<file path="config.mk">
export PLATFORM = asap7
export DESIGN_NAME = reg_file_sequencer_flat
export DESIGN_NICKNAME = d
export VERILOG_FILES = /design/src/rtl/reg_file_sequencer_if.sv /design/src/rtl/reg_file_sequencer.sv /design/src/flat_wrapper.sv
export SDC_FILE = /design/constraint.sdc
export NUM_CORES = 1
export LEC_CHECK = 0
export BUFFER_PORTS_ARGS = -buffer_cell BUFx2_ASAP7_75t_R
export CAP_MARGIN = 10
export CORE_ASPECT_RATIO = 0.8
export CORE_UTILIZATION = 50
export CORNER = TC
export CTS_CLUSTER_DIAMETER = 5
export DETAILED_ROUTE_END_ITERATION = 10
export GPL_TIMING_DRIVEN = 0
export PLACE_DENSITY_LB_ADDON = 0.05
export SLEW_MARGIN = 20
export SYNTH_ARGS = -nofsm -noshare
export SYNTH_HDL_FRONTEND = slang
export SYNTH_SLANG_ARGS = --single-unit
</file>
<file path="constraint.sdc">
# times in ps, capacitances in fF
create_clock -name clk -period 1395 [get_ports clk]
set_clock_uncertainty 15 [all_clocks]
set_input_delay 0 -clock clk [delete_from_list [all_inputs] [get_ports clk]]
set_output_delay 0 -clock clk [all_outputs]
set_load 5 [all_outputs]
</file>
<file path="src/rtl/reg_file_sequencer_if.sv">
// Bus bundle between the sequencer and its environment: the instruction
// fetch handshake plus the read/write ports of the 4x16 register file.
interface reg_file_sequencer_if #(
  parameter int DATA_WIDTH = 16,
  parameter int ADDR_WIDTH = 2,
  parameter int PC_WIDTH   = 8
) ();
  logic                  instr_req;
  logic [PC_WIDTH-1:0]   instr_addr;
  logic                  instr_valid;
  logic [DATA_WIDTH-1:0] instr_data;
  logic                  read_en;
  logic [ADDR_WIDTH-1:0] read_adr1;
  logic [ADDR_WIDTH-1:0] read_adr2;
  logic [DATA_WIDTH-1:0] read_data1;
  logic [DATA_WIDTH-1:0] read_data2;
  logic                  write_en;
  logic [ADDR_WIDTH-1:0] write_adr;
  logic [DATA_WIDTH-1:0] write_data;

  // The sequencer drives requests, addresses and writeback data
  modport master (
    output instr_req, instr_addr, read_en, read_adr1, read_adr2,
           write_en, write_adr, write_data,
    input  instr_valid, instr_data, read_data1, read_data2
  );

  // Instruction memory and register file answer the sequencer
  modport slave (
    input  instr_req, instr_addr, read_en, read_adr1, read_adr2,
           write_en, write_adr, write_data,
    output instr_valid, instr_data, read_data1, read_data2
  );
endinterface

</file>
<file path="src/rtl/reg_file_sequencer.sv">
// Fetch/decode/execute/writeback controller in front of the 4x16 register
// file. Owns the PC, branch logic and integer ALU, and is the only writer
// of the register file.
module reg_file_sequencer #(
  parameter int DATA_WIDTH = 16,
  parameter int ADDR_WIDTH = 2,
  parameter int PC_WIDTH   = 8
) (
  input  logic                 clk,
  input  logic                 reset,
  input  logic                 run,
  reg_file_sequencer_if.master bus,
  output logic [PC_WIDTH-1:0]  pc,
  output logic                 zero_flag,
  output logic                 halted,
  output logic                 illegal_op
);

  typedef enum logic [2:0] {
    ST_FETCH     = 3'd0,
    ST_DECODE    = 3'd1,
    ST_EXECUTE   = 3'd2,
    ST_WRITEBACK = 3'd3,
    ST_HALT      = 3'd4
  } state_t;

  localparam logic [3:0] OP_NOP  = 4'h0;
  localparam logic [3:0] OP_ADD  = 4'h1;
  localparam logic [3:0] OP_SUB  = 4'h2;
  localparam logic [3:0] OP_AND  = 4'h3;
  localparam logic [3:0] OP_OR   = 4'h4;
  localparam logic [3:0] OP_XOR  = 4'h5;
  localparam logic [3:0] OP_LDI  = 4'h6;
  localparam logic [3:0] OP_MOV  = 4'h7;
  localparam logic [3:0] OP_JMP  = 4'h8;
  localparam logic [3:0] OP_BEQZ = 4'h9;
  localparam logic [3:0] OP_HALT = 4'hF;

  state_t                state_r;
  state_t                next_state_s;
  logic [15:0]           ir_r;
  logic [DATA_WIDTH-1:0] result_r;
  logic [PC_WIDTH-1:0]   pc_r;
  logic                  zero_r;
  logic                  illegal_r;

  logic [3:0]            opcode_s;
  logic [ADDR_WIDTH-1:0] rd_s;
  logic [ADDR_WIDTH-1:0] rs1_s;
  logic [ADDR_WIDTH-1:0] rs2_s;
  logic [7:0]            imm8_s;
  logic [PC_WIDTH-1:0]   pc_plus1_s;
  logic [PC_WIDTH-1:0]   exec_pc_s;
  logic [DATA_WIDTH-1:0] alu_result_s;
  logic                  writes_reg_s;
  logic                  updates_zero_s;
  logic                  illegal_s;
  logic                  is_halt_s;
  logic                  fetch_fire_s;

  // Instruction fields; register indices are narrowed/widened to ADDR_WIDTH
  assign opcode_s   = ir_r[15:12];
  assign rd_s       = ADDR_WIDTH'(ir_r[11:10]);
  assign rs1_s      = ADDR_WIDTH'(ir_r[9:8]);
  assign rs2_s      = ADDR_WIDTH'(ir_r[7:6]);
  assign imm8_s     = ir_r[7:0];
  assign pc_plus1_s = pc_r + PC_WIDTH'(1);

  // A fetch completes only when a request is actually issued and answered
  assign fetch_fire_s = run & bus.instr_valid;

  assign pc         = pc_r;
  assign zero_flag  = zero_r;
  assign illegal_op = illegal_r;

  // State register
  always_ff @(posedge clk or negedge reset) begin
    if (!reset) begin
      state_r <= ST_FETCH;
    end else begin
      state_r <= next_state_s;
    end
  end

  // Next-state selection
  always_comb begin
    next_state_s = state_r;
    case (state_r)
      ST_FETCH: begin
        if (fetch_fire_s) begin
          next_state_s = ST_DECODE;
        end else begin
          next_state_s = ST_FETCH;
        end
      end
      ST_DECODE:  next_state_s = ST_EXECUTE;
      ST_EXECUTE: begin
        if (is_halt_s) begin
          next_state_s = ST_HALT;
        end else if (writes_reg_s) begin
          next_state_s = ST_WRITEBACK;
        end else begin
          next_state_s = ST_FETCH;
        end
      end
      ST_WRITEBACK: next_state_s = ST_FETCH;
      ST_HALT:      next_state_s = ST_HALT;
      default:      next_state_s = ST_FETCH;
    endcase
  end

  // ALU and branch resolution on the operands returned by the register file
  always_comb begin
    alu_result_s   = {DATA_WIDTH{1'b0}};
    writes_reg_s   = 1'b0;
    updates_zero_s = 1'b0;
    illegal_s      = 1'b0;
    is_halt_s      = 1'b0;
    exec_pc_s      = pc_plus1_s;
    case (opcode_s)
      OP_NOP: exec_pc_s = pc_plus1_s;
      OP_ADD: begin
        alu_result_s   = bus.read_data1 + bus.read_data2;
        writes_reg_s   = 1'b1;
        updates_zero_s = 1'b1;
      end
      OP_SUB: begin
        alu_result_s   = bus.read_data1 - bus.read_data2;
        writes_reg_s   = 1'b1;
        updates_zero_s = 1'b1;
      end
      OP_AND: begin
        alu_result_s   = bus.read_data1 & bus.read_data2;
        writes_reg_s   = 1'b1;
        updates_zero_s = 1'b1;
      end
      OP_OR: begin
        alu_result_s   = bus.read_data1 | bus.read_data2;
        writes_reg_s   = 1'b1;
        updates_zero_s = 1'b1;
      end
      OP_XOR: begin
        alu_result_s   = bus.read_data1 ^ bus.read_data2;
        writes_reg_s   = 1'b1;
        updates_zero_s = 1'b1;
      end
      OP_LDI: begin
        alu_result_s   = DATA_WIDTH'(imm8_s);
        writes_reg_s   = 1'b1;
        updates_zero_s = 1'b1;
      end
      OP_MOV: begin
        alu_result_s   = bus.read_data1;
        writes_reg_s   = 1'b1;
        updates_zero_s = 1'b1;
      end
      OP_JMP: exec_pc_s = PC_WIDTH'(imm8_s);
      OP_BEQZ: begin
        if (bus.read_data1 == {DATA_WIDTH{1'b0}}) begin
          exec_pc_s = PC_WIDTH'(imm8_s);
        end else begin
          exec_pc_s = pc_plus1_s;
        end
      end
      OP_HALT: is_halt_s = 1'b1;
      // Opcodes A-E behave as NOP but are flagged
      default: illegal_s = 1'b1;
    endcase
  end

  // Architectural state: instruction capture, result latch, flags and PC
  always_ff @(posedge clk or negedge reset) begin
    if (!reset) begin
      ir_r      <= 16'h0000;
      result_r  <= {DATA_WIDTH{1'b0}};
      pc_r      <= {PC_WIDTH{1'b0}};
      zero_r    <= 1'b0;
      illegal_r <= 1'b0;
    end else begin
      case (state_r)
        ST_FETCH: begin
          if (fetch_fire_s) begin
            ir_r <= bus.instr_data[15:0];
          end
        end
        ST_EXECUTE: begin
          if (writes_reg_s) begin
            result_r <= alu_result_s;
          end
          if (updates_zero_s) begin
            zero_r <= (alu_result_s == {DATA_WIDTH{1'b0}});
          end
          if (illegal_s) begin
            illegal_r <= 1'b1;
          end
          // Register writers advance the PC in WRITEBACK; HALT freezes it
          if (!writes_reg_s && !is_halt_s) begin
            pc_r <= exec_pc_s;
          end
        end
        ST_WRITEBACK: pc_r <= pc_plus1_s;
        default: ;
      endcase
    end
  end

  // Bus outputs decoded from the current state; enables are one-state pulses
  always_comb begin
    bus.instr_req  = 1'b0;
    bus.instr_addr = pc_r;
    bus.read_en    = 1'b0;
    bus.read_adr1  = {ADDR_WIDTH{1'b0}};
    bus.read_adr2  = {ADDR_WIDTH{1'b0}};
    bus.write_en   = 1'b0;
    bus.write_adr  = {ADDR_WIDTH{1'b0}};
    bus.write_data = {DATA_WIDTH{1'b0}};
    halted         = 1'b0;
    case (state_r)
      // No request while reset is held, even though the state reads FETCH
      ST_FETCH: bus.instr_req = run & reset;
      ST_DECODE: begin
        bus.read_en   = 1'b1;
        bus.read_adr1 = rs1_s;
        bus.read_adr2 = rs2_s;
      end
      ST_WRITEBACK: begin
        bus.write_en   = 1'b1;
        bus.write_adr  = rd_s;
        bus.write_data = result_r;
      end
      ST_HALT: halted = 1'b1;
      default: ;
    endcase
  end

endmodule

</file>
<file path="src/flat_wrapper.sv">
// flat-port wrapper written by rule: the top's interface ports become plain ports
module reg_file_sequencer_flat 
#(
  parameter int DATA_WIDTH = 16,
  parameter int ADDR_WIDTH = 2,
  parameter int PC_WIDTH   = 8
)
  (clk, reset, run, pc, zero_flag, halted, illegal_op, bus_instr_req, bus_instr_addr, bus_read_en, bus_read_adr1, bus_read_adr2, bus_write_en, bus_write_adr, bus_write_data, bus_instr_valid, bus_instr_data, bus_read_data1, bus_read_data2);
  reg_file_sequencer_if #(.DATA_WIDTH(DATA_WIDTH), .ADDR_WIDTH(ADDR_WIDTH), .PC_WIDTH(PC_WIDTH)) bus_i ();
  input  logic clk;
  input  logic reset;
  input  logic run;
  output logic [PC_WIDTH-1:0] pc;
  output logic zero_flag;
  output logic halted;
  output logic illegal_op;
  output wire logic [$bits(bus_i.instr_req)-1:0] bus_instr_req;
  output wire logic [$bits(bus_i.instr_addr)-1:0] bus_instr_addr;
  output wire logic [$bits(bus_i.read_en)-1:0] bus_read_en;
  output wire logic [$bits(bus_i.read_adr1)-1:0] bus_read_adr1;
  output wire logic [$bits(bus_i.read_adr2)-1:0] bus_read_adr2;
  output wire logic [$bits(bus_i.write_en)-1:0] bus_write_en;
  output wire logic [$bits(bus_i.write_adr)-1:0] bus_write_adr;
  output wire logic [$bits(bus_i.write_data)-1:0] bus_write_data;
  input wire logic [$bits(bus_i.instr_valid)-1:0] bus_instr_valid;
  input wire logic [$bits(bus_i.instr_data)-1:0] bus_instr_data;
  input wire logic [$bits(bus_i.read_data1)-1:0] bus_read_data1;
  input wire logic [$bits(bus_i.read_data2)-1:0] bus_read_data2;
  assign bus_instr_req = bus_i.instr_req;
  assign bus_instr_addr = bus_i.instr_addr;
  assign bus_read_en = bus_i.read_en;
  assign bus_read_adr1 = bus_i.read_adr1;
  assign bus_read_adr2 = bus_i.read_adr2;
  assign bus_write_en = bus_i.write_en;
  assign bus_write_adr = bus_i.write_adr;
  assign bus_write_data = bus_i.write_data;
  assign bus_i.instr_valid = bus_instr_valid;
  assign bus_i.instr_data = bus_instr_data;
  assign bus_i.read_data1 = bus_read_data1;
  assign bus_i.read_data2 = bus_read_data2;
  reg_file_sequencer #(.DATA_WIDTH(DATA_WIDTH), .ADDR_WIDTH(ADDR_WIDTH), .PC_WIDTH(PC_WIDTH)) u_core (.clk(clk), .reset(reset), .run(run), .bus(bus_i), .pc(pc), .zero_flag(zero_flag), .halted(halted), .illegal_op(illegal_op));
endmodule
</file>
<file path="asap7_excerpts/config.mk">
# From asap7/config.mk (excerpt)
# The design's config.mk overrides what is set with ?=.
export DONT_USE_CELLS          = *x1p*_ASAP7* *xp*_ASAP7*
export DONT_USE_CELLS          += SDF* ICG*
export IO_PLACER_H             ?= M4
export IO_PLACER_V             ?= M5
export MIN_ROUTING_LAYER       ?= M2
export MIN_CLK_ROUTING_LAYER   ?= M4
export MAX_ROUTING_LAYER       ?= M7
</file>
<file path="asap7_excerpts/tech.lef">
# From asap7/lef/asap7_tech_1x_201209.lef (excerpt)
LAYER M1
  TYPE ROUTING ;
  DIRECTION VERTICAL ;
  PITCH 0.036 ;
  WIDTH 0.018 ;
END M1
LAYER M2
  TYPE ROUTING ;
  DIRECTION HORIZONTAL ;
  WIDTH 0.018 ;
  PITCH 0.045 0.036 ;
END M2
LAYER M3
  TYPE ROUTING ;
  DIRECTION VERTICAL ;
  PITCH 0.036 ;
  WIDTH 0.018 ;
END M3
LAYER M4
  TYPE ROUTING ;
  DIRECTION HORIZONTAL ;
  PITCH 0.048 ;
  WIDTH 0.024 ;
END M4
LAYER M5
  TYPE ROUTING ;
  DIRECTION VERTICAL ;
  PITCH 0.048 ;
  WIDTH 0.024 ;
END M5
LAYER M6
  TYPE ROUTING ;
  DIRECTION HORIZONTAL ;
  PITCH 0.064 ;
  WIDTH 0.032 ;
END M6
LAYER M7
  TYPE ROUTING ;
  DIRECTION VERTICAL ;
  PITCH 0.064 ;
  WIDTH 0.032 ;
  TYPE ROUTING ;
  DIRECTION VERTICAL ;
END M7
# From asap7/lef/asap7sc7p5t_28_R_1x_220121a.lef (excerpt)
SITE asap7sc7p5t
  CLASS CORE ;
  SIZE 0.054 BY 0.270 ;
END asap7sc7p5t
</file>
<file path="asap7_excerpts/setRC.tcl">
# From asap7/setRC.tcl (excerpt)
# Resistance in kohm and capacitance in fF, per um of wire. Final timing uses extracted values instead.
set_layer_rc -layer M2 -resistance 4.62311E-02 -capacitance 1.84542E-01
set_layer_rc -layer M3 -resistance 3.63251E-02 -capacitance 1.53955E-01
set_layer_rc -layer M4 -resistance 2.03083E-02 -capacitance 1.89434E-01
set_layer_rc -layer M5 -resistance 1.93005E-02 -capacitance 1.71593E-01
set_layer_rc -layer M6 -resistance 1.18619E-02 -capacitance 1.76146E-01
set_layer_rc -layer M7 -resistance 1.25311E-02 -capacitance 1.47030E-01
set_wire_rc -signal -resistance 3.23151E-02 -capacitance 1.73323E-01
set_wire_rc -clock -resistance 5.13971E-02 -capacitance 1.44549E-01
</file>
<file path="asap7_excerpts/cells.lib">
/* Parts of the Liberty data used for synthesis and timing (excerpt, values as in the source).
   Cells: for some kinds of gate, the type with the most instances after synthesis of the first run.
   It also covers part of the worst setup path after synthesis of the first run. Some of that path's
   arcs have their delay table, with only the index points near the path's slews and loads. Of an
   arc's conditions, only those that set its delay on the path are kept. All files have the units
   and conditions of the first. Other cells, attributes and tables are omitted. */
/* asap7/lib/NLDM/asap7sc7p5t_AO_RVT_TT_nldm_211120.lib.gz */
library (asap7sc7p5t_AO_RVT_TT_nldm_211120) {
  delay_model : table_lookup;
  capacitive_load_unit (1,ff);
  leakage_power_unit : "1pW";
  time_unit : "1ps";
  voltage_unit : "1V";
  nom_temperature : 25;
  nom_voltage : 0.7;
  operating_conditions (PVT_0P7V_25C) {
    process : 1;
    temperature : 25;
    voltage : 0.7;
  }
  cell (AO21x1_ASAP7_75t_R) {
    area : 0.08748;
    leakage_power () {
      value : 121.333;
    }
    pin (Y) {
      direction : output;
      function : "(A1 * A2) + (B)";
    }
    pin (A1) {
      direction : input;
      capacitance : 0.556025;
      rise_capacitance : 0.556025;
      fall_capacitance : 0.547479;
    }
    pin (A2) {
      direction : input;
      capacitance : 0.57002;
      rise_capacitance : 0.57002;
      fall_capacitance : 0.56961;
    }
    pin (B) {
      direction : input;
      capacitance : 0.570737;
      rise_capacitance : 0.56451;
      fall_capacitance : 0.570737;
    }
  }
}
/* asap7/lib/NLDM/asap7sc7p5t_INVBUF_RVT_TT_nldm_220122.lib.gz */
library (asap7sc7p5t_INVBUF_RVT_TT_nldm_211120) {
  lu_table_template (delay_template_7x7_x1) {
    variable_1 : input_net_transition;
    variable_2 : total_output_net_capacitance;
  }
  cell (BUFx2_ASAP7_75t_R) {
    area : 0.0729;
    leakage_power () {
      value : 136.426;
    }
    pin (Y) {
      direction : output;
      function : "A";
    }
    pin (A) {
      direction : input;
      capacitance : 0.534279;
      rise_capacitance : 0.534279;
      fall_capacitance : 0.53423;
    }
  }
  cell (INVx1_ASAP7_75t_R) {
    area : 0.04374;
    leakage_power () {
      value : 51.1588;
    }
    pin (Y) {
      direction : output;
      function : "!A";
    }
    pin (A) {
      direction : input;
      capacitance : 0.619928;
      rise_capacitance : 0.619928;
      fall_capacitance : 0.619647;
    }
  }
  cell (INVx3_ASAP7_75t_R) {
    area : 0.0729;
    pin (Y) {
      direction : output;
      function : "!A";
      timing () {
        related_pin : "A";
        timing_sense : negative_unate;
        timing_type : combinational;
        cell_fall (delay_template_7x7_x1) {
          index_1 ("20, 40, 80");
          index_2 ("2.88, 5.76");
          values ( \
            "10.9878, 14.9703", \
            "14.5221, 19.9901", \
            "19.1248, 26.7309" \
          );
        }
      }
    }
    pin (A) {
      direction : input;
      capacitance : 1.76686;
      rise_capacitance : 1.76574;
      fall_capacitance : 1.76686;
    }
  }
}
/* asap7/lib/NLDM/asap7sc7p5t_OA_RVT_TT_nldm_211120.lib.gz */
library (asap7sc7p5t_OA_RVT_TT_nldm_211120) {
  lu_table_template (delay_template_7x7_x1) {
    variable_1 : input_net_transition;
    variable_2 : total_output_net_capacitance;
  }
  cell (OA211x2_ASAP7_75t_R) {
    area : 0.11664;
    pin (Y) {
      direction : output;
      function : "(A1 * B * C) + (A2 * B * C)";
      timing () {
        related_pin : "C";
        timing_sense : positive_unate;
        timing_type : combinational;
        when : "(A1 * !A2 * B)";
        cell_rise (delay_template_7x7_x1) {
          index_1 ("10, 20");
          index_2 ("1.44, 2.88, 5.76");
          values ( \
            "28.2983, 32.4518, 39.37", \
            "30.1584, 34.3029, 41.2192" \
          );
        }
      }
    }
    pin (A1) {
      direction : input;
      capacitance : 0.488092;
      rise_capacitance : 0.483123;
      fall_capacitance : 0.488092;
    }
    pin (A2) {
      direction : input;
      capacitance : 0.516908;
      rise_capacitance : 0.516651;
      fall_capacitance : 0.516908;
    }
    pin (B) {
      direction : input;
      capacitance : 0.393812;
      rise_capacitance : 0.393812;
      fall_capacitance : 0.387549;
    }
    pin (C) {
      direction : input;
      capacitance : 0.404454;
      rise_capacitance : 0.404454;
      fall_capacitance : 0.395856;
    }
  }
}
/* asap7/lib/NLDM/asap7sc7p5t_SEQ_RVT_TT_nldm_220123.lib */
library (asap7sc7p5t_SEQ_RVT_TT_nldm_220123) {
  lu_table_template (delay_template_7x7) {
    variable_1 : input_net_transition;
    variable_2 : total_output_net_capacitance;
  }
  cell (DFFASRHQNx1_ASAP7_75t_R) {
    area : 0.37908;
    pin (QN) {
      direction : output;
      function : "IQN";
      timing () {
        related_pin : "CLK";
        timing_sense : non_unate;
        timing_type : rising_edge;
        cell_rise (delay_template_7x7) {
          index_1 ("5, 10");
          index_2 ("0.72, 1.44, 2.88");
          values ( \
            "51.286, 56.4726, 65.0016", \
            "53.0107, 58.1956, 66.7304" \
          );
        }
      }
    }
    pin (CLK) {
      direction : input;
      capacitance : 0.462899;
      rise_capacitance : 0.462899;
      fall_capacitance : 0.461096;
    }
    pin (D) {
      direction : input;
      capacitance : 0.561679;
      rise_capacitance : 0.561679;
      fall_capacitance : 0.558755;
    }
    pin (RESETN) {
      direction : input;
      capacitance : 0.73979;
      rise_capacitance : 0.73979;
      fall_capacitance : 0.737324;
    }
    pin (SETN) {
      direction : input;
      capacitance : 1.07945;
      rise_capacitance : 1.07724;
      fall_capacitance : 1.07945;
    }
    ff (IQN,IQNN) {
      clear : "!SETN";
      clocked_on : "CLK";
      next_state : "!D";
      preset : "!RESETN";
    }
  }
}
/* asap7/lib/NLDM/asap7sc7p5t_SIMPLE_RVT_TT_nldm_211120.lib.gz */
library (asap7sc7p5t_SIMPLE_RVT_TT_nldm_211120) {
  lu_table_template (delay_template_7x7_x1) {
    variable_1 : input_net_transition;
    variable_2 : total_output_net_capacitance;
  }
  cell (AND5x1_ASAP7_75t_R) {
    area : 0.11664;
    pin (Y) {
      direction : output;
      function : "(A * B * C * D * E)";
      timing () {
        related_pin : "D";
        timing_sense : positive_unate;
        timing_type : combinational;
        cell_rise (delay_template_7x7_x1) {
          index_1 ("5, 10, 20");
          index_2 ("5.76, 11.52");
          values ( \
            "60.1439, 83.6733", \
            "61.2407, 84.7712", \
            "63.0427, 86.5839" \
          );
        }
      }
    }
    pin (A) {
      direction : input;
      capacitance : 0.515454;
      rise_capacitance : 0.513543;
      fall_capacitance : 0.515454;
    }
    pin (B) {
      direction : input;
      capacitance : 0.467662;
      rise_capacitance : 0.467662;
      fall_capacitance : 0.45698;
    }
    pin (C) {
      direction : input;
      capacitance : 0.466734;
      rise_capacitance : 0.466734;
      fall_capacitance : 0.454886;
    }
    pin (D) {
      direction : input;
      capacitance : 0.468173;
      rise_capacitance : 0.468173;
      fall_capacitance : 0.455267;
    }
    pin (E) {
      direction : input;
      capacitance : 0.505024;
      rise_capacitance : 0.505024;
      fall_capacitance : 0.491115;
    }
  }
  cell (NAND2x1_ASAP7_75t_R) {
    area : 0.08748;
    pin (Y) {
      direction : output;
      function : "(!A) + (!B)";
      timing () {
        related_pin : "B";
        timing_sense : negative_unate;
        timing_type : combinational;
        cell_rise (delay_template_7x7_x1) {
          index_1 ("10, 20, 40, 80");
          index_2 ("0.72, 1.44, 2.88");
          values ( \
            "10.162, 13.1686, 19.0423", \
            "13.3084, 16.7799, 22.6515", \
            "17.7759, 22.5123, 29.8862", \
            "24.1527, 30.6965, 40.686" \
          );
        }
      }
    }
    pin (A) {
      direction : input;
      capacitance : 0.990183;
      rise_capacitance : 0.990183;
      fall_capacitance : 0.953971;
    }
    pin (B) {
      direction : input;
      capacitance : 0.990331;
      rise_capacitance : 0.988843;
      fall_capacitance : 0.990331;
    }
  }
  cell (NOR2x1_ASAP7_75t_R) {
    area : 0.08748;
    leakage_power () {
      value : 82.0628;
    }
    pin (Y) {
      direction : output;
      function : "(!A * !B)";
    }
    pin (A) {
      direction : input;
      capacitance : 1.00136;
      rise_capacitance : 0.963743;
      fall_capacitance : 1.00136;
    }
    pin (B) {
      direction : input;
      capacitance : 1.01718;
      rise_capacitance : 1.01718;
      fall_capacitance : 1.01471;
    }
  }
  cell (OR3x1_ASAP7_75t_R) {
    area : 0.08748;
    pin (Y) {
      direction : output;
      function : "(A) + (B) + (C)";
      timing () {
        related_pin : "A";
        timing_sense : positive_unate;
        timing_type : combinational;
        cell_fall (delay_template_7x7_x1) {
          index_1 ("10, 20, 40, 80");
          index_2 ("2.88, 5.76");
          values ( \
            "36.3023, 46.604", \
            "39.1567, 49.4658", \
            "44.7739, 55.0552", \
            "53.1983, 63.8639" \
          );
        }
      }
    }
    pin (A) {
      direction : input;
      capacitance : 0.591509;
      rise_capacitance : 0.591509;
      fall_capacitance : 0.589412;
    }
    pin (B) {
      direction : input;
      capacitance : 0.553062;
      rise_capacitance : 0.541743;
      fall_capacitance : 0.553062;
    }
    pin (C) {
      direction : input;
      capacitance : 0.553348;
      rise_capacitance : 0.540973;
      fall_capacitance : 0.553348;
    }
  }
  cell (XNOR2x2_ASAP7_75t_R) {
    area : 0.16038;
    pin (Y) {
      direction : output;
      function : "(A * B) + (!A * !B)";
      timing () {
        related_pin : "B";
        timing_sense : positive_unate;
        timing_type : combinational;
        when : "A";
        cell_rise (delay_template_7x7_x1) {
          index_1 ("40, 80, 160");
          index_2 ("1.44, 2.88");
          values ( \
            "33.0188, 36.8211", \
            "41.1439, 45.0216", \
            "52.2915, 56.4018" \
          );
        }
      }
    }
    pin (A) {
      direction : input;
      capacitance : 0.972655;
      rise_capacitance : 0.968393;
      fall_capacitance : 0.972655;
    }
    pin (B) {
      direction : input;
      capacitance : 0.940348;
      rise_capacitance : 0.940348;
      fall_capacitance : 0.83577;
    }
  }
}
</file>
[After elaboration in Yosys (flattened, before gate mapping)]
Cells that the tools add are included.
Cells by class
  add/subtract/negate cells: 3
  equal/unequal tests: 15
  muxes and demuxes: 19
  bitwise operators: 6
  reductions and logical operators: 14
Operator list (number)
  one-hot mux 16 bit (7 select lines): 1
  zero test 16 bit: 2
  one-hot mux 8 bit (2 select lines): 2
  adder 16 bit: 1
  AND 16 bit: 1
  == test 4 x 3 -> 1 bit (second input constant): 4
  2-to-1 mux 16 bit: 1
  2-to-1 mux 8 bit: 2
  OR 16 bit: 1
  subtractor 16 bit: 1
  bitwise XOR 16 bit: 1
  == test 4 bit (second input constant): 3
  one-hot mux 3 bit (4 select lines): 1
  OR reduction 11 bit: 1
  adder 8 x 1 -> 8 bit (second input constant): 1
  == test 4 x 2 -> 1 bit (second input constant): 2
  2-to-1 mux 2 bit: 4
  AND reduction 2 bit: 4
  2-to-1 mux 1 bit: 7
  OR reduction 7 bit: 1
  == test 3 x 2 -> 1 bit (second input constant): 2
  == test 4 x 1 -> 1 bit (second input constant): 1
  zero test 4 bit: 1
  == test 3 x 1 -> 1 bit (second input constant): 1
  9 further kinds: 11
Word-level totals
  flip-flop bits (word level): 45
  output and inout bits: 44
  word-level logic and storage cells: 63

[Longest topological paths before layout]
Gate-level depths: netlist of the first run.
  word-level depth: 7
  mapped depth: 15
  depth with buffers taken out: 14

[Worst setup path before layout of the first run]
No wires, ideal clock.
  kind: register -> register
  from: register u_core.ir_r[12]
  to: register u_core.zero_r (netlist: u_core.zero_flag)
  setup time: 18.7 ps
  data arrival time: 520.3 ps
  required time: 1361.3 ps
  path slack: 841.0 ps
  stages on the path, launching flop included: 16
  path buffers: 1
  path through: DFFASRHQNx1 > BUFx2 > INVx3 > OR3x1 > NAND2x1 > XNOR2x2 > FAx1 > XNOR2x2 > XNOR2x2 > NAND2x1 > AND5x1 > OA211x2 > AND4x1 > AND5x2 > AND5x1 > AO21x2
Between the ends
  word-level cells in the longest chain between the ends: 4
  elaborated cells on any way between the ends: 12
  those cells by class: eq/ne: 7; mux: 2; reduce/logical: 3
RTL lines
  start, declared: RTL line reg_file_sequencer.sv:41  | logic [15:0] ir_r;
  start signal, assigned: RTL line reg_file_sequencer.sv:183  | ir_r <= bus.instr_data[15:0];
  parallel branches: the longest is 4 deep, another holds one-hot mux 16 bit (7 select lines)
  end signal, assigned: RTL line reg_file_sequencer.sv:191  | zero_r <= (alu_result_s == {DATA_WIDTH{1'b0}});
  end, declared: RTL line reg_file_sequencer.sv:44  | logic zero_r;
Parallel ways; which one is timed is not known.
A chain may end at the register's enable or synchronous reset.

[Worst setup path in the final report of the first run]
Ends and elaborated chain as after synthesis.

[Use of the excerpt's cells after synthesis of the first run]
Cells by type
  AO21x1: number 59, area 5.161 sq um
  NOR2x1: number 57, area 4.986 sq um
  INVx1: number 48, area 2.100 sq um
  BUFx2: number 47, area 3.426 sq um
  DFFASRHQNx1: number 45, area 17.059 sq um
  NAND2x1: number 42, area 3.674 sq um
  OR3x1: number 24, area 2.100 sq um
  XNOR2x2: number 22, area 3.528 sq um
  OA211x2: number 22, area 2.566 sq um
  AND5x1: number 5, area 0.583 sq um
  INVx3: number 1, area 0.073 sq um
  other types (32): number 277, area 32.732 sq um
  total: number 649, area 77.988 sq um

[Slew, load and delay along the worst setup path after synthesis of the first run]
No wires, ideal clock.
Start of the path
  kind: register -> register
  clock arrival at the launching flip-flop: 0.0 ps
Arcs
  DFFASRHQNx1: arc CLK->QN, transitions rise->rise, input transition 0.0 ps, fanout 1, load capacitance 0.53 fF, arc delay 48.2 ps
  BUFx2: arc A->Y, transitions rise->rise, input transition 17.2 ps, fanout 10, load capacitance 8.57 fF, arc delay 36.3 ps
  INVx3: arc A->Y, transitions rise->fall, input transition 41.0 ps, fanout 7, load capacitance 4.95 fF, arc delay 18.6 ps
  OR3x1: arc A->Y, transitions fall->fall, input transition 20.7 ps, fanout 6, load capacitance 4.21 fF, arc delay 44.1 ps
  NAND2x1: arc B->Y, transitions fall->rise, input transition 35.2 ps, fanout 1, load capacitance 0.94 fF, arc delay 18.1 ps
  XNOR2x2: arc B->Y, transitions rise->fall, input transition 19.3 ps, fanout 1, load capacitance 2.00 fF, arc delay 39.5 ps
  FAx1: arc B->CON, transitions fall->rise, input transition 13.9 ps, fanout 2, load capacitance 2.06 fF, arc delay 34.0 ps
  XNOR2x2: arc B->Y, transitions rise->rise, input transition 56.3 ps, fanout 1, load capacitance 0.94 fF, arc delay 35.0 ps
  XNOR2x2: arc B->Y, transitions rise->fall, input transition 11.6 ps, fanout 1, load capacitance 0.99 fF, arc delay 34.9 ps
  NAND2x1: arc B->Y, transitions fall->rise, input transition 10.5 ps, fanout 2, load capacitance 1.46 fF, arc delay 13.4 ps
  AND5x1: arc B->Y, transitions rise->rise, input transition 20.9 ps, fanout 1, load capacitance 0.40 fF, arc delay 38.9 ps
  OA211x2: arc C->Y, transitions rise->rise, input transition 14.2 ps, fanout 1, load capacitance 0.57 fF, arc delay 26.6 ps
  AND4x1: arc D->Y, transitions rise->rise, input transition 11.3 ps, fanout 1, load capacitance 0.93 fF, arc delay 31.9 ps
  AND5x2: arc E->Y, transitions rise->rise, input transition 16.5 ps, fanout 1, load capacitance 0.47 fF, arc delay 40.0 ps
  AND5x1: arc D->Y, transitions rise->rise, input transition 12.7 ps, fanout 1, load capacitance 0.56 fF, arc delay 40.5 ps
  AO21x2: arc A1->Y, transitions rise->rise, input transition 15.4 ps, fanout 1, load capacitance 0.56 fF, arc delay 20.4 ps
At the end point
  data arrival time: 520.3 ps
  required time: 1361.3 ps
  path slack: 841.0 ps

==> parameters.txt, run 1 <==
Parameter                              Value

Cells and area
  Non-filler instance count after layout ... 938
  Core occupancy in the finished layout ... 61.2%
  Antenna diode instance count ... 0
  Finished layout cell area ... 94.4 µm²
  Area growth syn-to-layout ... 21.1%
  Final Net Count ... 908
  Share of cells above drive strength 1 ... 45.2%

Place
  Port Buf Inserts ... 80
  Estimated wirelength of the detail-placed design ... 1570 µm
  Cell Area, Placed ... 88.1 µm²
  Gpl congestion ... 0.593
  Count of placed standard cells including taps ... 855

Drt
  Drt first pass iters ... 6
  Vias ... 7031
  Routed length per instance ... 2.17 µm
  Number of DRC violations after detailed-routing iteration 0 ... 217
  Routed wl M4 ... 238 µm
  Number of antenna-violating nets in the routed design ... 0
  DRC violations left ... 0
  M3 wirelength from detailed routing ... 920 µm
  Via-to-Cell Ratio ... 7.50
  Total wirelength of the detailed-routed design ... 2040 µm
  M2 layer wirelength in the final routing ... 822 µm

Floorplanning
  Full die area ... 210 µm²
  Die extent in y ... 13.2 µm
  Placeable core region ... 154 µm²
  Standard-cell row count ... 41
  I/O pin count ... 96
  Die Span X ... 16.0 µm
  Initial cell density of the core ... 50.6%

Power
  Switching pwr ... 0.000197 W
  Tot Pwr ... 0.000404 W
  Reported leakage power ... 72.1 nW
  Pwr per Cell Area ... 4280 nW/µm²
  Fraction of power spent switching nets ... 48.7%
  Cell internal power dissipation ... 0.000207 W
  Clock share of power ... 5.6%
  IR Drop Worst-Case VDD ... 0.00130 V
  Share of power burned in registers ... 20.3%
  Combinational share of power ... 74.2%

GRT
  Maximum number of pins on one net before global-route repair ... 46
  Global routing usage summed across all routing layers ... 11.7%
  Total gr overflow ... 0
  First-pass GRT wire length ... 3210 µm
  Via count of the first global-routing pass ... 6273

Clock tree
  CTS tree ... done
  Insertion delay of the later-clocked pin in the worst-skew pair ... 59 ps
  Number of buffers added for setup after CTS ... 0
  H-Tree Depth ... 2
  Clk pin slew, worst setup/hold paths ... 26 ps
  Buffer depth of the longest clock path ... 2
  Clock Tree Root ... BUFx4
  CTS Buf Count ... 5
  CTS sink count ... 45

Logic synthesis
  FF+latch count, synth ... 45
  Fraction of the yosys area taken by sequential cells ... 21.9%
  Number of synthesis warnings ... 1
  Synthesized area divided by synthesized cell count ... 0.120 µm²
  Summed instance area of the synthesized netlist ... 78.0 µm²
  Cells taking the most area after synthesis ... DFFASRHQNx1 (22%), AO21x1 (6.6%), NOR2x1 (6.4%)
  Largest area contributor in the netlist ... DFFASRHQNx1
  Area share of the leading cell type in the synthesized netlist ... 21.9%
  Number of distinct library cells after synthesis ... 43
  Post-synthesis cell count ... 649

Hold path
  Worst Hold Class ... primary input to flip-flop

Critical path
  Crit path buffers/inverters ... 2
  Worst path required time ... 1423 ps
  Crit path max-delay family ... simple AND/OR/NAND/NOR gates
  Worst-path cell chain ... BUFx2, INVx3, OR3x1, NAND2x1, XNOR2x2, FAx1, XNOR2x2, XNOR2x2, NAND2x1, AND5x1, OA211x2, AND4x1, AND5x2, AND5x1, AO21x2
  Slowest stage cell on the critical path ... DFFASRHQNx1
  Kind of critical path ... flip-flop to flip-flop
  Category of the worst setup path launch point ... flip-flop
  Largest fanout on the critical path ... 10
  Crit-path max cell delay ... 57 ps
  CP Capture Type ... flip-flop
  Cell with the most instances on the worst path ... XNOR2x2
  Arrival time worst endpoint ... 622 ps

STA
  Worst-case headroom to the max-slew limit ... 33.3%
  Final slew viol count ... 0
  Achievable frequency ... 1680 MHz
  Final Setup Violations ... 0
  Final count of hold timing violations ... 0
  Part of the cycle the worst path needs ... 42.5%
  Time the worst path needs with I/O delays and setup ... 594 ps
  Slew at the pin closest to its max-slew limit ... 213 ps
  Setup repair after global routing missed its margin ... false
  TNS Setup ... 0 ps

Outcome
  Run status ... finished, final reports clean

Job
  Number of violations of the max-capacitance limit ... 0
[cell families (layout without fill, tap and decap cells)]
family,after synthesis,count (layout),share of synthesized area [%]
AND/OR/NAND/NOR,254,254,31.1
flip-flops,45,45,21.9
XOR/XNOR,30,30,6.21
other,1,45,0.0561
AO/OA/AOI/OAI,205,205,30.5
adder cells (fa/ha/maj),8,8,1.44
buffers and inverters,106,269,8.75
[flip-flops by register name, summed over array words and instances (netlist names)]
signal and count:
u_core.bus.instr_addr 8, u_core.state_r 3, u_core.result_r 16, u_core.zero_flag 1
u_core.illegal_op 1, u_core.ir_r 16
[through the flow]
step / setup slack [ps] / hold slack [ps]
after floorplan: 841 / -36.2
after global placement: 812 / 9.64
after detailed placement: 809 / 9.73
after CTS: 804 / 0.560
after global routing: 790 / 1.99
final: 801 / 1.01
[placed cells by master, fill, tap and decap left out, drive strengths merged]
| cell | count |
|---|---|
| NOR3 | 11 |
| AND5 | 6 |
| AO32 | 13 |
| XNOR2 | 24 |
| AOI211 | 4 |
| OAI22 | 3 |
| AOI22 | 10 |
| BUF | 219 |
| OA22 | 1 |
| AND3 | 16 |
| OR3 | 24 |
| AO31 | 6 |
| TIEHI | 45 |
| AOI21 | 17 |
| AO21 | 61 |
| OAI21 | 21 |
| AND4 | 11 |
| XOR2 | 6 |
| OA211 | 22 |
| AO22 | 2 |
| OR2 | 16 |
| AO221 | 5 |
| NAND2 | 42 |
| DFFASRHQN | 45 |
| AND2 | 39 |
| NOR2 | 57 |
| OR4 | 25 |
| NAND3 | 3 |
| OR5 | 4 |
| MAJ | 7 |
| OA21 | 34 |
| OA31 | 5 |
| AO211 | 1 |
| FA | 1 |
| INV | 50 |
[layout make-up]
| type | count | area, µm² |
|---|---|---|
| buffer | 57 | 4.65 |
| tap | 82 | 2.39 |
| clock inverter | 1 | 0.0729 |
| inverter | 49 | 2.17 |
| sequential | 45 | 17.1 |
| clock buffer | 7 | 0.758 |
| multi-input combinational | 497 | 54.1 |
| fill | 937 | 59.8 |
| tie | 45 | 1.97 |
| timing repair buffer | 155 | 11.3 |
[cells in the mapped netlist (all sizes together)]
cell and number:
OA211 22, AND5 6, OA21 34, MAJ 7
NAND3 3, AO31 6, DFFASRHQN 45, NOR2 57
BUF 57, FA 1, AOI22 10, NAND2 42
AO32 13, INV 49, NOR3 11, OA31 5
AO21 61, AND3 16, AOI21 17, OAI21 21
TIEHI 1, AND2 39, OR5 4, XOR2 6
OR2 16, OR4 25, XNOR2 24, AND4 11
AO22 2, AO211 1, AO221 5, OA22 1
OAI22 3, AOI211 4, OR3 24
[metal layers]
| metal | vias to the layer above | GRT usage [%] | share of wire, % |
|---|---|---|---|
| M7 | - | 0 | 0 |
| M3 | 512 | 21.5 | 45 |
| M1 | 2661 | - | - |
| M2 | 3791 | 30.5 | 40 |
| M5 | 2 | 2.48 | 2.7 |
| M6 | 0 | 0 | 0.049 |
| M4 | 65 | 2.77 | 12 |
[power groups by stage]
stage	clock [W]	sequential, W	combinational [W]
detailed placement	0	0.0000833	0.000289
global route	0.0000237	0.0000834	0.000313
global placement	0	0.0000828	0.000287
finish	0.0000224	0.0000819	0.000300
floorplan	0	0.0000805	0.000245
CTS	0.0000230	0.0000820	0.000298
[timing repair]
action	4_1_cts	5_1_grt
hold endpoints to repair	70	0
gates resized for setup	0	0
setup endpoints to repair	0	0
hold buffers	75	0
[final timing paths]
kind / start / end / slack, ps / cells after the start
setup / recovery: u_core.ir_r[12]$_DFFE_PN0P_ / u_core.zero_flag$_DFFE_PN0P_ / 801 / 15
hold / removal: bus_read_data1[11] / u_core.result_r[11]$_DFFE_PN0P_ / 1 / 5
setup reg to reg: u_core.ir_r[12]$_DFFE_PN0P_ / u_core.zero_flag$_DFFE_PN0P_ / 801 / 15
max in group asynchronous: reset / u_core.result_r[15]$_DFFE_PN0P_ / 1308 / 4
min in group asynchronous: reset / u_core.illegal_op$_DFFE_PN0P_ / 2 / 4
hold reg to reg: u_core.result_r[11]$_DFFE_PN0P_ / u_core.result_r[11]$_DFFE_PN0P_ / 43 / 1
[worst reg2reg max path: stages (launching register included)]
cell,delay [ps]
DFFASRHQNx1,57
BUFx2,40
INVx3,23
OR3x1,52
NAND2x1,24
XNOR2x2,41
FAx1,36
XNOR2x2,36
XNOR2x2,35
NAND2x1,14
AND5x1,40
OA211x2,27
AND4x1,34
AND5x2,41
AND5x1,41
AO21x2,21
(Power assumes the default switching activity.)
==> run 2: changes to the inputs <==
==> constraint.sdc (replaced) <==
# times in ps, capacitances in fF
create_clock -name clk -period 500 [get_ports clk]
set_clock_uncertainty 15 [all_clocks]
set_input_delay 0 -clock clk [delete_from_list [all_inputs] [get_ports clk]]
set_output_delay 0 -clock clk [all_outputs]
set_load 5 [all_outputs]
==> run 2 against run 1 <==
Effect of this change: the flow now finishes with violations (setup timing); count of clock-buffer cells in the layout did not move; final cell count rose by 1.4%; routed wire length rose by 1.4%; global-route usage fell by 0.11 points; worst hold slack improved by 1.2 ps; clock power rose to 2.6 times the previous value.
==> parameters.txt, run 2 (synthesis gave the netlist of run 1 again) <==
Parameter                              Value

Outcome
  Run status ... complete, but fails checks
  Failing checks ... setup timing

Clock tree
  Clk pin slew, worst setup/hold paths ... 28 ps
  Buffer depth of the longest clock path ... 2
  H-Tree Depth ... 2
  Insertion delay of the later-clocked pin in the worst-skew pair ... 60 ps
  Clock Tree Root ... BUFx4
  CTS sink count ... 45
  CTS Buf Count ... 5
  CTS tree ... done

STA
  Time the worst path needs with I/O delays and setup ... 527 ps
  Setup repair after global routing missed its margin ... true
  Minimum hold slack ... 2.17 ps
  TNS Setup ... -26.6 ps
  Slack of the critical path ... -26.6 ps
  Final count of hold timing violations ... 0
  Slew at the pin closest to its max-slew limit ... 225 ps
  Worst-case headroom to the max-slew limit ... 29.7%
  Final Setup Violations ... 1
  Final slew viol count ... 0
  Part of the cycle the worst path needs ... 105%
  Achievable frequency ... 1900 MHz

GRT
  Maximum number of pins on one net before global-route repair ... 46
  First-pass GRT wire length ... 3210 µm
  Via count of the first global-routing pass ... 6440
  Global routing usage summed across all routing layers ... 11.6%
  Total gr overflow ... 0

Place
  Gpl congestion ... 0.580
  Placement Setup Slack ... -58.0 ps
  Estimated wirelength of the detail-placed design ... 1580 µm
  Port Buf Inserts ... 80

Drt
  DRC violations left ... 0
  Number of DRC violations after detailed-routing iteration 0 ... 190
  Routed length per instance ... 2.17 µm
  Drt first pass iters ... 4
  M3 wirelength from detailed routing ... 926 µm
  M2 layer wirelength in the final routing ... 830 µm
  Routed wl M4 ... 247 µm
  Number of antenna-violating nets in the routed design ... 0
  Total wirelength of the detailed-routed design ... 2070 µm
  Vias ... 7170
  Uppermost metal layer occupied by signal nets ... M6
  Via-to-Cell Ratio ... 7.54

Cells and area
  Multi-input combinational cell area ... 54.1 µm²
  Final Net Count ... 921
  Antenna diode instance count ... 0
  Most common cell after layout, fill and taps aside ... BUFx2
  Fill cell count ... 892
  Most frequent cells in the layout ... BUFx2 (201), AO21x1 (59), NOR2x1 (57), INVx1 (47)
  Share of cells above drive strength 1 ... 46.4%
  Area taken by flip-flops and latches ... 17.1 µm²
  Area growth syn-to-layout ... 22.8%

Critical path
  Category of the worst setup path launch point ... flip-flop
  Arrival time worst endpoint ... 555 ps
  Slowest stage cell on the critical path ... DFFASRHQNx1
  Crit-path max cell delay ... 66 ps
  Largest fanout on the critical path ... 2
  Worst path required time ... 528 ps
  Crit path max-delay family ... simple AND/OR/NAND/NOR gates
  Cell with the most instances on the worst path ... XNOR2x2
  CP Capture Type ... flip-flop
  Kind of critical path ... flip-flop to flip-flop
  Worst-path cell chain ... BUFx3, NAND2x2, OR3x2, NAND2x1, XNOR2x2, FAx1, XNOR2x2, XNOR2x2, NAND2x1, AND5x1, OA211x2, AND4x1, AND5x2, AND5x1, AO21x2
  Crit path buffers/inverters ... 1

Hold path
  Worst Hold Class ... primary input to flip-flop

Floorplanning
  I/O pin count ... 96
  Full die area ... 210 µm²
  Die extent in y ... 13.2 µm
  Standard-cell row count ... 41
  Die Span X ... 16.0 µm
  Placeable core region ... 154 µm²
  Initial cell density of the core ... 50.6%

Job
  Number of violations of the max-capacitance limit ... 0

Power
  IR Drop Worst-Case VDD ... 0.00327 V
  Pwr per Cell Area ... 12100 nW/µm²
  Reported leakage power ... 74.2 nW
-- run 2: metal layers --
layer / GRT usage (%) / vias up
M7: 0 / -
M5: 2.64 / 2
M3: 21.0 / 554
M2: 30.0 / 3859
M4: 3.19 / 69
M6: 0 / 0
M1: - / 2686
-- run 2: where the power goes --
| part | total, W | switching [W] | internal, W |
|---|---|---|---|
| registers | 0.000230 | 0.0000477 | 0.000182 |
| clock network | 0.0000591 | 0.0000361 | 0.0000231 |
| logic | 0.000866 | 0.000476 | 0.000391 |
| total | 0.00116 | 0.000560 | 0.000596 |
-- run 2: metrics by stage --
stage	power [W]	util, %	cells	cell area (µm²)
5_1_grt	0.00120	62.1	951	95.8
4_1_cts	0.00115	62.0	950	95.6
2_1_floorplan	0.000913	-	693	80.1
6_report	0.00116	62.1	951	95.8
3_5_place_dp	0.00104	57.3	855	88.4
3_3_place_gp	0.00104	57.3	855	88.4
-- run 2: final cells by class --
cell class / count / share of cell area [%]
Multi-Input combinational cell: 497 / 56.5
Sequential cell: 45 / 17.8
Timing Repair Buffer: 168 / 13.0
Buffer: 57 / 5.10
Tap cell: 82 / 2.50
Inverter: 49 / 2.28
Tie cell: 45 / 2.05
Clock buffer: 7 / 0.685
Clock inverter: 1 / 0.0913
-- run 2: timing repair --
| item | 4_1_cts | 5_1_grt |
|---|---|---|
| setup endpoints to repair | 4 | 5 |
| hold buffers | 76 | 0 |
| pin swaps | 9 | 4 |
| hold endpoints to repair | 70 | 0 |
| setup buffers | 11 | 1 |
| resized for setup | 1 | 3 |
-- run 2: path summary, 6_finish.rpt --
| kind | to | slack (ps) | start | cells after the start |
|---|---|---|---|---|
| hold / removal | u_core.result_r[3]$_DFFE_PN0P_ | 2 | bus_read_data1[3] | 5 |
| setup reg to reg | u_core.zero_flag$_DFFE_PN0P_ | -27 | u_core.ir_r[14]$_DFFE_PN0P_ | 15 |
| hold reg to reg | u_core.result_r[11]$_DFFE_PN0P_ | 43 | u_core.result_r[11]$_DFFE_PN0P_ | 1 |
| max in group asynchronous | u_core.result_r[15]$_DFFE_PN0P_ | 407 | reset | 4 |
| setup / recovery | u_core.zero_flag$_DFFE_PN0P_ | -27 | u_core.ir_r[14]$_DFFE_PN0P_ | 15 |
| min in group asynchronous | u_core.ir_r[9]$_DFFE_PN0P_ | 3 | reset | 4 |
-- run 2: worst min-delay path, stage by stage --
cell	delay, ps
BUFx2	26
OA21x2	23
AOI21x1	8
OA211x2	26
AOI21x1	9
